`src/rtl/fwd_hazard_unit.sv`:
```
// EX-stage forwarding select and load-use stall generator.
// Tracks DEPTH in-flight producer tags and resolves NUM_SRC source ports.
//
// Ports:
//   clk_i, rst_i      clock (rising edge), async active-high reset
//   ex_valid_i        real instruction in EX
//   ex_regwrite_i     EX instruction writes a register
//   ex_rd_i           EX destination register
//   ex_lat_i          stage index at which the EX result is forwardable
//   ex_rs_i           packed source addresses, port j at [j*ADDR_W +: ADDR_W]
//   ex_flush_i        EX instruction squashed this cycle
//   fwd_sel_o         packed 3-bit select per port, 0 = regfile, k = stage k
//   stall_o           hold IF/ID/EX, bubble after EX
//   stall_cnt_o       saturating stall-cycle counter
module fwd_hazard_unit #(
    parameter int NUM_SRC = 2,
    parameter int DEPTH   = 2,
    parameter int ADDR_W  = 5,
    parameter int LAT_W   = 3,
    parameter int CNT_W   = 16
) (
    input  logic                      clk_i,
    input  logic                      rst_i,
    input  logic                      ex_valid_i,
    input  logic                      ex_regwrite_i,
    input  logic [ADDR_W-1:0]         ex_rd_i,
    input  logic [LAT_W-1:0]          ex_lat_i,
    input  logic [NUM_SRC*ADDR_W-1:0] ex_rs_i,
    input  logic                      ex_flush_i,
    output logic [NUM_SRC*3-1:0]      fwd_sel_o,
    output logic                      stall_o,
    output logic [CNT_W-1:0]          stall_cnt_o
);

    logic              r_vld [1:DEPTH];
    logic [ADDR_W-1:0] r_rd  [1:DEPTH];
    logic [LAT_W-1:0]  r_lat [1:DEPTH];
    logic [CNT_W-1:0]  r_cnt;

    logic [ADDR_W-1:0] w_rs      [NUM_SRC];
    logic              w_hit     [NUM_SRC];
    logic [2:0]        w_win_k   [NUM_SRC];
    logic [LAT_W-1:0]  w_win_lat [NUM_SRC];
    logic [NUM_SRC-1:0] w_req;
    logic [LAT_W-1:0]  w_lat_eff;
    logic              w_load;

    for (genvar g = 0; g < NUM_SRC; g++) begin : g_rs
        assign w_rs[g] = ex_rs_i[g*ADDR_W +: ADDR_W];
    end

    // A zero latency is the same as an ALU result.
    assign w_lat_eff = (ex_lat_i == '0) ? LAT_W'(1) : ex_lat_i;

    assign w_load = ex_valid_i & ex_regwrite_i & (ex_rd_i != '0)
                  & ~ex_flush_i & ~stall_o;

    always_comb begin
        fwd_sel_o = '0;
        w_req     = '0;
        for (int j = 0; j < NUM_SRC; j++) begin
            w_hit[j]     = 1'b0;
            w_win_k[j]   = '0;
            w_win_lat[j] = '0;
            // Scan oldest to youngest so the youngest match is left standing.
            for (int k = DEPTH; k >= 1; k--) begin
                if (r_vld[k] && (r_rd[k] == w_rs[j]) && (w_rs[j] != '0)) begin
                    w_hit[j]     = 1'b1;
                    w_win_k[j]   = 3'(k);
                    w_win_lat[j] = r_lat[k];
                end
            end
            if (w_hit[j]) begin
                if (int'(w_win_k[j]) >= int'(w_win_lat[j])) begin
                    fwd_sel_o[j*3 +: 3] = w_win_k[j];
                end else begin
                    w_req[j] = 1'b1;
                end
            end
        end
    end

    assign stall_o     = ex_valid_i & (|w_req);
    assign stall_cnt_o = r_cnt;

    always_ff @(posedge clk_i or posedge rst_i) begin
        if (rst_i) begin
            for (int k = 1; k <= DEPTH; k++) begin
                r_vld[k] <= 1'b0;
                r_rd[k]  <= '0;
                r_lat[k] <= '0;
            end
            r_cnt <= '0;
        end else begin
            r_vld[1] <= w_load;
            r_rd[1]  <= ex_rd_i;
            r_lat[1] <= w_lat_eff;
            for (int k = 2; k <= DEPTH; k++) begin
                r_vld[k] <= r_vld[k-1];
                r_rd[k]  <= r_rd[k-1];
                r_lat[k] <= r_lat[k-1];
            end
            if (stall_o && (r_cnt != '1)) begin
                r_cnt <= r_cnt + CNT_W'(1);
            end
        end
    end

`ifndef SYNTHESIS
    a_lat_range: assert property (
        @(posedge clk_i) disable iff (rst_i)
        (ex_valid_i && ex_regwrite_i) |-> (int'(ex_lat_i) <= DEPTH)
    );
`endif

endmodule

```
`config.mk`:
```
export PLATFORM = ihp-sg13g2
export DESIGN_NAME = fwd_hazard_unit
export DESIGN_NICKNAME = d
export VERILOG_FILES = /design/src/rtl/fwd_hazard_unit.sv
export SDC_FILE = /design/constraint.sdc
export NUM_CORES = 1
export LEC_CHECK = 0
export BUFFER_PORTS_ARGS = -buffer_cell sg13g2_buf_2
export CORE_UTILIZATION = 27
export DETAILED_ROUTE_END_ITERATION = 12
export PLACE_DENSITY = 0.55
export SLEW_MARGIN = 25
export SYNTH_ARGS = -nofsm -noshare
export SYNTH_HDL_FRONTEND = slang
export SYNTH_SLANG_ARGS = --single-unit
```
`constraint.sdc`:
```
create_clock -name clk_i -period 1.5 [get_ports clk_i]
set_input_delay 0.3 -clock clk_i [delete_from_list [all_inputs] [get_ports clk_i]]
set_output_delay 0.3 -clock clk_i [all_outputs]
set_load 0.01 [all_outputs]
```
==> results of run 1 <==
==> final cells by class <==
cell class,count,area [um^2]
inverters,2,10.9
clock buffers,9,131
fillers,693,6770
flip-flops and latches,34,1680
multi-input cells,95,1170
repair buffers,76,729
tie cells,2,14.5
clock inverters,6,32.7
==> cell usage after synthesis, drive strengths merged <==
cell / number / area share [%]
a21o: 1 / 0.44
a21oi: 1 / 0.31
a22oi: 1 / 0.37
and2: 6 / 1.9
and3: 3 / 1.3
and4: 3 / 1.5
buf: 5 / 3.2
dfrbpq: 34 / 57
inv: 2 / 0.37
mux2: 1 / 0.62
nand2: 4 / 1.0
nand2b: 4 / 1.2
nand3: 8 / 2.5
nand4: 11 / 4.1
nor2: 2 / 0.50
nor2b: 4 / 1.2
nor3: 2 / 0.62
nor4: 8 / 3.7
o21ai: 2 / 0.62
tielo: 1 / 0.25
xnor2: 18 / 9.0
xor2: 16 / 8.0
==> cell families (layout without fill, tap and decap cells) <==
| family | after synthesis | after routing | synth area share, % |
|---|---|---|---|
| xor+xnor | 34 | 34 | 17.0 |
| flops | 34 | 34 | 57.2 |
| buf+inv | 7 | 93 | 3.55 |
| other cells | 1 | 2 | 0.249 |
| simple gates | 55 | 55 | 19.6 |
| mux | 1 | 1 | 0.623 |
| compound gates | 5 | 5 | 1.74 |
==> timing repair <==
item                       CTS  global route
resized for setup            6            10
pin swaps                    8             7
setup endpoints to repair    7            22
setup buffers                5             4
==> how the worst min path moves through the flow <==
stage / cells after the start / slack [ns] / end
after floorplan: 0 / 0.18 / r_lat[0]
after global placement: 0 / 0.18 / r_lat[0]
after detailed placement: 0 / 0.18 / r_lat[0]
after CTS: 1 / 0.16 / r_lat[4]
after global routing: 1 / 0.14 / r_rd[6]
final: 1 / 0.17 / r_lat[4]
==> per-stage QoR <==
| stage | util [%] | area [um^2] | hold slack [ns] | worst slack [ns] | std cells |
|---|---|---|---|---|---|
| 3_3_place_gp | 32.7 | 3450 | 0.184 | -0.241 | 201 |
| 6_report | 35.7 | 3760 | 0.172 | -0.180 | 224 |
| 4_1_cts | 34.9 | 3680 | 0.161 | -0.221 | 221 |
| 3_5_place_dp | 32.7 | 3450 | 0.184 | -0.214 | 201 |
| 5_1_grt | 35.7 | 3760 | 0.142 | -0.309 | 224 |
| 2_1_floorplan | - | 2920 | 0.184 | 0.00356 | 138 |
==> layer usage <==
layer	vias to the layer above	share of wire, %
Metal1	675	-
Metal3	16	45
Metal2	519	54
Metal5	-	0
Metal4	0	0.99
==> sequential cells by signal, summed over array words and instances, names as in the netlist <==
register	cells
r_rd	10
stall_cnt_o	16
r_vld	2
r_lat	6
==> worst max-delay path: stages, from the launching register on <==
cell and delay [ns]:
sg13g2_dfrbpq_2 0.19, sg13g2_xor2_1 0.11, sg13g2_nor4_2 0.15, sg13g2_nand4_1 0.18, sg13g2_a21o_1 0.17, sg13g2_o21ai_1 0.08, sg13g2_buf_8 0.12, sg13g2_and2_1 0.08
sg13g2_buf_2 0.08
==> power by group <==
part,total [uW],switching (uW),internal (uW)
sequential,1270,13.0,1250
clock,451,219,232
combinational,133,67.1,65.8
==> impl_summary.txt, run 1 <==
----------------------------------------------------
[Critical path]
  Type of origin of the critical path ... flop
  Required arrival time at the worst endpoint ... around 1.2 ns
  First element of the critical path ... r_rd[7]
  Start of the worst register-to-register path ... r_rd[7]
  Slack of the worst reg-to-reg path ... -0.11 ns
  Kind of capture point of the worst setup path ... output port
  FF-to-FF End ... stall_cnt_o[9]
  Depth of the most critical reg-to-reg path ... 11
  Critical setup path kind ... flop to output port
  Maximum fanout along the worst path ... 3
  Endpoint of the worst setup timing path ... stall_o
  Data arrival, critical path ... 1.38 ns

[Drt]
  Remaining DRCs ... 0
  Post-detailed-route count of antenna-violating nets ... 0
  Number of vias per cell after detailed routing ... 5.40
  Number of optimization iterations in the first detailed-route pass ... 4
  Routed length on Metal3 ... 2490 um
  Vias after detailed routing ... 1210
  Metal2 Wirelength ... 3000 um
  Metal4 routed wirelength ... 55 um
  DR iter-0 viols ... 45
  Total Routed Length ... 5540 um
  Average routed wire per standard cell ... 24.7 um

[STA]
  Max-fanout violation count ... 0
  Achievable clock frequency ... slightly below 0.6 GHz
  Final-layout setup total negative slack ... -0.898 ns
  Final count of negative-setup-slack endpoints ... 15
  Worst-margin pin slew ... roughly 0.22 ns
  Portion of the clock cycle consumed by the worst path in the final layout ... 112%
  Final worst path period need ... ~1.7 ns
  Headroom to the max-slew limit ... 91.4%
  Final count of pins violating max slew ... 0
  Final Worst Setup Slack ... -0.180 ns
  Unrepaired setup endpoints after global routing ... true
  Setup Skew ... 0.00530 ns
  Final hold violations ... 0

[Global routing]
  Global-route wire length before repair ... slightly below 9000 um
  Pin count of the biggest net entering global routing ... 9
  Metal4 usage ... 0.0726%
  Global-route usage over all layers ... 4.20%
  Global routing usage on Metal3 ... 7.10%
  Vias in the first global route ... 1352
  Metal2 layer usage reported by global route ... 10.0%
  Top Usage Layer GRT ... Metal2
  Antenna violations before repair ... 0
  Overflow left after global routing ... 0

[Clock tree]
  Clk sink count ... 34
  Number of hold-repair buffers added at the cts stage ... 0
  TritonCTS Buffers ... 9
  TritonCTS clock tree ... done
  Deepest level of the CTS H-tree ... 3
  Clock root buffer master ... sg13g2_buf_4
  Deepest clock path buffer count ... 2
  Later-pin clock latency in the skew report ... 0.22 ns
  Clk pin slew, worst setup/hold paths ... around 0.040 ns

[Placed design]
  Count of port buffers added during placement ... 43
  Hpwl dp ... 4370 um
  Final Wtd Congestion ... 0.536

[Power and ir drop]
  Leakage ... between 0.4 and 0.5 uW
  Final Power ... 1850 uW
  Worst VDD drop ... 4.42 mV
  Total power divided by cell area ... between 400 and 500 nW/um^2

[Final layout]
  Commonest cells after routing, fill and taps aside ... 44 x sg13g2_buf_2, 28 x sg13g2_dfrbpq_1, 26 x sg13g2_buf_1
  Inserted Diodes ... 0
  Syn-to-layout area delta ... 29.2%
  Most common cell after layout, fill and taps aside ... sg13g2_buf_2
  Number of nets in the final layout ... 243
  Fraction of final layout cells with drive strength greater than 1 ... 31.3%

[Synthesis]
  Flops & latches, synth ... 34
  Synthesized area ... 2910 um^2
  Warnings, synthesis ... 1
  Share of synthesized area occupied by flip-flops and latches ... between 50% and 60%
  Mean Syn Cell Area ... 21.2 um^2
  Library cells used by synthesis ... 26
  Gate count after technology mapping ... 137

[Run]
  Number of max-capacitance violations reported ... 0

[Die]
  Overall die width ... about 140 um
  FP Rows ... 27
  Area of the die ... 19300 um^2
  Initial core utilization ... 27.6%
  Total number of tap cells ... 0
  # IOs ... 46
  Area inside the core boundary ... 10500 um^2
  Die height ... around 140 um

[Hold path]
  Hold Crit Start ... ex_lat_i[1]
  Path category of the worst min-delay check ... input port to flop

[Outcome]
  Violations in the final reports ... negative setup slack
  Outcome ... finished, violations left

----------------------------------------------------
No activity file was read; power rests on OpenSTA's default activity.
==> inputs of run 2 (changes only) <==
--- a/config.mk
+++ b/config.mk
@@ -6,9 +6,9 @@
 export NUM_CORES = 1
 export LEC_CHECK = 0
 export BUFFER_PORTS_ARGS = -buffer_cell sg13g2_buf_2
-export CORE_UTILIZATION = 27
+export CORE_UTILIZATION = 47
 export DETAILED_ROUTE_END_ITERATION = 12
-export PLACE_DENSITY = 0.55
+export PLACE_DENSITY = 0.83
 export SLEW_MARGIN = 25
 export SYNTH_ARGS = -nofsm -noshare
 export SYNTH_HDL_FRONTEND = slang
==> run 2 against run 1 <==
  * Via count is 1.7% higher
  * Power is 0.80% lower
  * Critical path depth unchanged
  * Combinational power fell by 12%
  * Critical path type unchanged
  * The run still ends with negative setup slack unresolved
==> impl_summary.txt, run 2 (same netlist as run 1, synthesis figures left out) <==
----------------------------------------------------
[STA]
  Worst-margin pin slew ... 0.250 ns (+0.0340 ns)
  Unrepaired setup endpoints after global routing ... true
  Portion of the clock cycle consumed by the worst path in the final layout ... 114% (+1.6 points)
  Max-fanout violation count ... 0 (unchanged)
  Final count of pins violating max slew ... 0 (unchanged)
  Final Worst Setup Slack ... -0.204 ns (-0.0238 ns)
  Headroom to the max-slew limit ... 90.0% (-1.4 points)
  Final hold violations ... 0 (unchanged)
  Final Hold Slack ... 0.171 ns (-0.00152 ns)
  Setup Skew ... 0.00345 ns (-0.00185 ns)
  Final count of negative-setup-slack endpoints ... 17 (+2)
  Achievable clock frequency ... 0.587 GHz (-1.4%)
  Final worst path period need ... 1.70 ns (+0.0238 ns)

[Final layout]
  Syn-to-layout area delta ... 24.8%
  Layout Cell Area excl Fill ... 3630 um^2 (-3.5%)
  Number of nets in the final layout ... 233 (-4.1%)
  Inserted Diodes ... 0 (unchanged)
  Fill cell total of the finished layout ... 313 (-55%)
  Fraction of final layout cells with drive strength greater than 1 ... 32.7% (+1.5 points)
  Most common cell after layout, fill and taps aside ... sg13g2_buf_2
  Commonest cells after routing, fill and taps aside ... 47 x sg13g2_buf_2, 27 x sg13g2_dfrbpq_1, 18 x sg13g2_xnor2_1
  Core Util, Final ... 61.4% (+26 points)
  Max reg flops ... 16 (unchanged)

[Drt]
  Routed length on Metal3 ... 2220 um (-11%)
  Number of optimization iterations in the first detailed-route pass ... 4 (unchanged)
  Post-detailed-route count of antenna-violating nets ... 0 (unchanged)
  Metal4 routed wirelength ... 32 um (-42%)
  Metal2 Wirelength ... 3210 um (+7.2%)
  Vias after detailed routing ... 1230 (+1.7%)
  Remaining DRCs ... 0 (unchanged)
  Average routed wire per standard cell ... 25.5 um (+3.2%)
  Number of vias per cell after detailed routing ... 5.75 (+6.4%)
  Total Routed Length ... 5470 um (-1.4%)
  DR iter-0 viols ... 42 (-6.7%)

[Power and ir drop]
  Gate power share ... 6.4% (-0.8 points)
  Leakage ... 0.163 uW (-63%)
  Power spent charging and discharging nets ... 292 uW (-2.4%)
  P_int ... 1540 uW (-0.48%)
  Switching portion of total power ... 15.9% (-0.26 points)
  Final Power ... 1840 uW (-0.80%)
  Clock power frac ... 24.2% (-0.2 points)
  Worst VDD drop ... 3.77 mV (-15%)
  Sequential fraction of design power ... 69.5% (+1.0 points)
  Total power divided by cell area ... 506 nW/um^2 (+2.8%)

[Clock tree]
  Clk sink count ... 34 (unchanged)
  Clk pin slew, worst setup/hold paths ... 0.04 ns (about the same)
  TritonCTS clock tree ... done
  Later-pin clock latency in the skew report ... 0.22 ns (about the same)
  Clock root buffer master ... sg13g2_buf_4
  Deepest level of the CTS H-tree ... 3 (unchanged)
  Deepest clock path buffer count ... 2 (unchanged)
  TritonCTS Buffers ... 9 (unchanged)

[Placed design]
  Pre-CTS WS ... -0.251 ns (-0.0373 ns)
  Count of port buffers added during placement ... 43 (unchanged)
  Final Wtd Congestion ... 0.518 (-3.2%)
  Placed Area ... 3370 um^2 (-2.2%)
  Hpwl dp ... 4370 um (about the same)

[Die]
  Overall die width ... 114 um (-18%)
  Die height ... 114 um (-18%)
  Total number of tap cells ... 0 (unchanged)
  Initial core utilization ... 49.2% (+22 points)
  FP Rows ... 20 (-26%)
  Area inside the core boundary ... 5910 um^2 (-44%)
  # IOs ... 46 (unchanged)
  Area of the die ... 12900 um^2 (-33%)

[Outcome]
  Outcome ... finished, violations left
  Violations in the final reports ... negative setup slack

[Hold path]
  Path category of the worst min-delay check ... input port to flop

[Critical path]
  Master of the slowest instance on the critical path ... sg13g2_dfrbpq_2
  Type of origin of the critical path ... flop
  Required arrival time at the worst endpoint ... 1.20 ns (about the same)
  Kind of cell adding the most delay to the critical path ... simple AND/OR/NAND/NOR gates
  Critical setup path kind ... flop to output port
  WP buf/inv ... 2 (unchanged)
  Maximum fanout along the worst path ... 2 (-1)
  CP peak stage delay ... 0.19 ns (about the same)
  Cell mode on critical path ... sg13g2_buf_2
  Data arrival, critical path ... 1.40 ns (+0.02 ns)
  Cell breakdown of the critical path ... xor2_1, nor4_2, and4_1, a22oi_1, o21ai_1, buf_2, and2_1, buf_2
  Kind of capture point of the worst setup path ... output port

[Global routing]
  Pin count of the biggest net entering global routing ... 9 (unchanged)
  Overflow left after global routing ... 0 (unchanged)
  Antenna violations before repair ... 0 (unchanged)
  Vias in the first global route ... 1281 (-5.3%)
  Global-route wire length before repair ... 8320 um (-5.6%)
  Global-route usage over all layers ... 6.11% (+1.9 points)

[Run]
  Number of max-capacitance violations reported ... 0 (unchanged)

----------------------------------------------------
## run 2: final timing paths
check,cells after the start,slack (ns),to,startpoint
max,8,-0.20,stall_o,r_rd[1]
min,1,0.17,r_rd[7],ex_rd_i[2]
max reg2reg,11,-0.14,stall_cnt_o[13],r_rd[1]
min reg2reg,0,0.20,r_lat[0],r_lat[3]
max in group asynchronous,3,0.81,stall_cnt_o[10],rst_i
min in group asynchronous,2,0.40,r_lat[3],rst_i
## run 2: per-layer routing
| metal | vias to the layer above | GRT usage [%] | share of wire (%) |
|---|---|---|---|
| Metal5 | - | 0 | 0 |
| Metal1 | 654 | - | - |
| Metal4 | 0 | 0 | 0.59 |
| Metal2 | 560 | 17.1 | 59 |
| Metal3 | 16 | 8.42 | 41 |
## run 2: what timing repair did
item / in CTS / in global routing
setup buffers: 2 / 1
pin swaps: 6 / 6
setup endpoints to repair: 14 / 22
hold buffers: 0 / 0
resized for setup: 10 / 6
## run 2: final cells by class
cell class	instances	area [um^2]	area share (%)
Inverter	2	10.9	0.300
Clock inverter	6	32.7	0.900
Sequential cell	34	1680	46.2
Multi-Input combinational cell	95	1170	32.1
Tie cell	2	14.5	0.400
Timing Repair Buffer	66	597	16.4
Clock buffer	9	131	3.60
## run 2: metrics by stage
| stage | setup TNS, ns | std cells |
|---|---|---|
| 2_1_floorplan | 0 | 138 |
| 3_3_place_gp | -1.52 | 197 |
| 3_5_place_dp | -3.51 | 197 |
| 4_1_cts | -0.566 | 214 |
| 5_1_grt | -3.58 | 214 |
| 6_report | -1.68 | 214 |
## run 2: power by group through the flow
stage                     sequential, uW  clock, uW  combinational (uW)
after floorplan                     1280          0                56.3
after global placement              1280          0                 105
after detailed placement            1280          0                 110
after CTS                           1270        453                 115
after global routing                1280        492                 127
final                               1270        444                 117
==> inputs of run 3 (changes only) <==
--- a/config.mk
+++ b/config.mk
@@ -6,6 +6,7 @@
 export NUM_CORES = 1
 export LEC_CHECK = 0
 export BUFFER_PORTS_ARGS = -buffer_cell sg13g2_buf_2
+export CORE_ASPECT_RATIO = 1.1
 export CORE_UTILIZATION = 47
 export DETAILED_ROUTE_END_ITERATION = 12
 export PLACE_DENSITY = 0.83
==> run 3 against run 2 <==
  * The run still ends with negative setup slack unresolved
  * Maximum frequency up 1.9%
  * Die area about the same
  * Sequential power about the same
  * Critical endpoint unchanged
==> impl_summary.txt, run 3 (same netlist as run 1, synthesis figures left out) <==
----------------------------------------------------
[Hold path]
  Hold Crit Start ... ex_rd_i[4]
  Path category of the worst min-delay check ... input port to flop
  Hold EP ... r_rd[9]
  Number of cells on the worst hold path ... 1 (unchanged)

[Clock tree]
  Clk pin slew, worst setup/hold paths ... 0.04 ns (about the same)
  TritonCTS clock tree ... done
  Number of hold-repair buffers added at the cts stage ... 0 (unchanged)
  TritonCTS Buffers ... 9 (unchanged)
  Clk sink count ... 34 (unchanged)
  Later-pin clock latency in the skew report ... 0.21 ns (about the same)
  Deepest level of the CTS H-tree ... 3 (unchanged)
  Deepest clock path buffer count ... 2 (unchanged)
  Clock root buffer master ... sg13g2_buf_4

[Die]
  Total number of tap cells ... 0 (unchanged)
  Overall die width ... 110 um (-3.2%)
  Area of the die ... 12900 um^2 (about the same)
  FP Rows ... 21 (+5.0%)
  Initial core utilization ... 49.3% (+0.076 points)
  # IOs ... 46 (unchanged)
  Area inside the core boundary ... 5910 um^2 (-0.15%)
  Die height ... 118 um (+3.4%)

[Drt]
  Total Routed Length ... 5700 um (+4.4%)
  Metal2 Wirelength ... 3260 um (+1.5%)
  Routed length on Metal3 ... 2280 um (+2.8%)
  Average routed wire per standard cell ... 25.8 um (+1.0%)
  DR iter-0 viols ... 85 (+100%)
  Remaining DRCs ... 0 (unchanged)
  Metal4 routed wirelength ... 160 um (+400%)
  Vias after detailed routing ... 1274 (+3.6%)
  Post-detailed-route count of antenna-violating nets ... 0 (unchanged)
  Number of optimization iterations in the first detailed-route pass ... 4 (unchanged)
  Number of vias per cell after detailed routing ... 5.76 (+0.30%)

[STA]
  Max-fanout violation count ... 0 (unchanged)
  Unrepaired setup endpoints after global routing ... true
  Final Worst Setup Slack ... -0.172 ns (+0.0320 ns)
  Final count of negative-setup-slack endpoints ... 19 (+2)
  Final hold violations ... 0 (unchanged)
  Final Hold Slack ... 0.177 ns (+0.00604 ns)
  Final-layout setup total negative slack ... -1.35 ns (+0.336 ns)
  Worst-margin pin slew ... 0.234 ns (-0.0168 ns)
  Portion of the clock cycle consumed by the worst path in the final layout ... 111% (-2.1 points)
  Achievable clock frequency ... 0.598 GHz (+1.9%)
  Final worst path period need ... 1.67 ns (-0.0320 ns)
  Headroom to the max-slew limit ... 90.7% (+0.67 points)
  Setup Skew ... 0.00260 ns (-0.000851 ns)
  Final count of pins violating max slew ... 0 (unchanged)

[Critical path]
  WP buf/inv ... 3 (+1)
  Depth of the most critical reg-to-reg path ... 10 (-1)
  Type of origin of the critical path ... input port
  Critical setup path kind ... input port to output port
  Data arrival, critical path ... 1.37 ns (-0.03 ns)
  Slack of the worst reg-to-reg path ... -0.10 ns (+0.04 ns)
  Cell breakdown of the critical path ... buf_2, buf_1, xor2_1, nor4_2, nand4_1, a21o_1, o21ai_1, and2_1, buf_2
  Required arrival time at the worst endpoint ... 1.20 ns (about the same)
  Kind of cell adding the most delay to the critical path ... simple AND/OR/NAND/NOR gates
  Kind of capture point of the worst setup path ... output port
  Cell mode on critical path ... sg13g2_buf_2
  Start of the worst register-to-register path ... r_rd[6]
  Maximum fanout along the worst path ... 3 (+1)
  FF-to-FF End ... stall_cnt_o[10]
  Master of the slowest instance on the critical path ... sg13g2_nand4_1
  Instance count on the critical path ... 9 (+1)
  First element of the critical path ... ex_rs_i[2]
  CP peak stage delay ... 0.23 ns (+0.04 ns)

[Global routing]
  Overflow left after global routing ... 0 (unchanged)
  Antenna violations before repair ... 0 (unchanged)
  Global-route usage over all layers ... 6.18% (+0.078 points)
  Global-route wire length before repair ... 8620 um (+3.6%)
  Vias in the first global route ... 1350 (+5.4%)
  Pin count of the biggest net entering global routing ... 9 (unchanged)

[Final layout]
  Commonest cells after routing, fill and taps aside ... 45 x sg13g2_buf_2, 24 x sg13g2_dfrbpq_1, 23 x sg13g2_buf_1
  Core Util, Final ... 64.5% (+3.2 points)
  Syn-to-layout area delta ... 31.0%
  Inserted Diodes ... 0 (unchanged)
  Fill cell total of the finished layout ... 288 (-8.0%)
  Max reg flops ... 16 (unchanged)
  Most common cell after layout, fill and taps aside ... sg13g2_buf_2
  Fraction of final layout cells with drive strength greater than 1 ... 34.8% (+2.1 points)
  Number of nets in the final layout ... 240 (+3.0%)

[Outcome]
  Outcome ... finished, violations left
  Violations in the final reports ... negative setup slack

[Power and ir drop]
  Total power divided by cell area ... 482 nW/um^2 (-4.7%)
  Final Power ... 1840 uW (about the same)
  Leakage ... 0.158 uW (-3.0%)
  Worst VDD drop ... 14.5 mV (+280%)

[Placed design]
  Pre-CTS WS ... -0.318 ns (-0.0666 ns)
  Count of port buffers added during placement ... 43 (unchanged)
  Hpwl dp ... 4460 um (+2.0%)
  Final Wtd Congestion ... 0.532 (+2.6%)

[Run]
  Number of max-capacitance violations reported ... 0 (unchanged)

----------------------------------------------------
## run 3: cell count changes in the layout (fill, tap and decap cells not counted), moves of 2 or more
cell	before	now
sg13g2_dfrbpq_1	27	24
sg13g2_buf_16	0	3
sg13g2_buf_2	47	45
sg13g2_dfrbpq_2	7	10
sg13g2_buf_1	17	23
## run 3: timing repair
item | 4_1_cts | 5_1_grt
setup buffers | 6 | 8
pin swaps | 16 | 14
endpoints found under the setup margin | 19 | 22
gates resized for setup | 18 | 15
## run 3: report_power, final
group,switching (uW),internal (uW),total [uW]
Combinational,60.3,62.4,123
Clock,205,231,436
Sequential,20.2,1260,1280
Total,285,1550,1840
## run 3: layer usage
layer	vias to the layer above	global-route usage, %	part of all wire, %
Metal1	668	-	-
Metal2	577	16.5	57
Metal3	29	9.19	40
Metal4	0	0	2.8
Metal5	-	0	0
## run 3: final cells by class
| cell class | count | area (um^2) | share of cell area, % |
|---|---|---|---|
| sequential | 34 | 1680 | 44.2 |
| multi-input combinational | 95 | 1180 | 31.0 |
| timing repair buffer | 73 | 758 | 19.9 |
| clock buffer | 9 | 131 | 3.43 |
| clock inverter | 6 | 32.7 | 0.857 |
| tie | 2 | 14.5 | 0.381 |
| inverter | 2 | 10.9 | 0.286 |
## run 3: stage by stage
step           area (um^2)  std cells
6_report              3810        221
5_1_grt               3810        221
4_1_cts               3660        217
3_5_place_dp          3380        198
3_3_place_gp          3380        198
2_1_floorplan         2920        138
## run 3: worst max-delay path by stage
| stage | end | slack, ns |
|---|---|---|
| after floorplan | stall_o | 0.004 |
| final | stall_o | -0.17 |
| after global routing | stall_o | -0.27 |
| after detailed placement | stall_cnt_o[3] | -0.32 |
| after global placement | stall_cnt_o[7] | -0.16 |
| after CTS | stall_o | -0.15 |
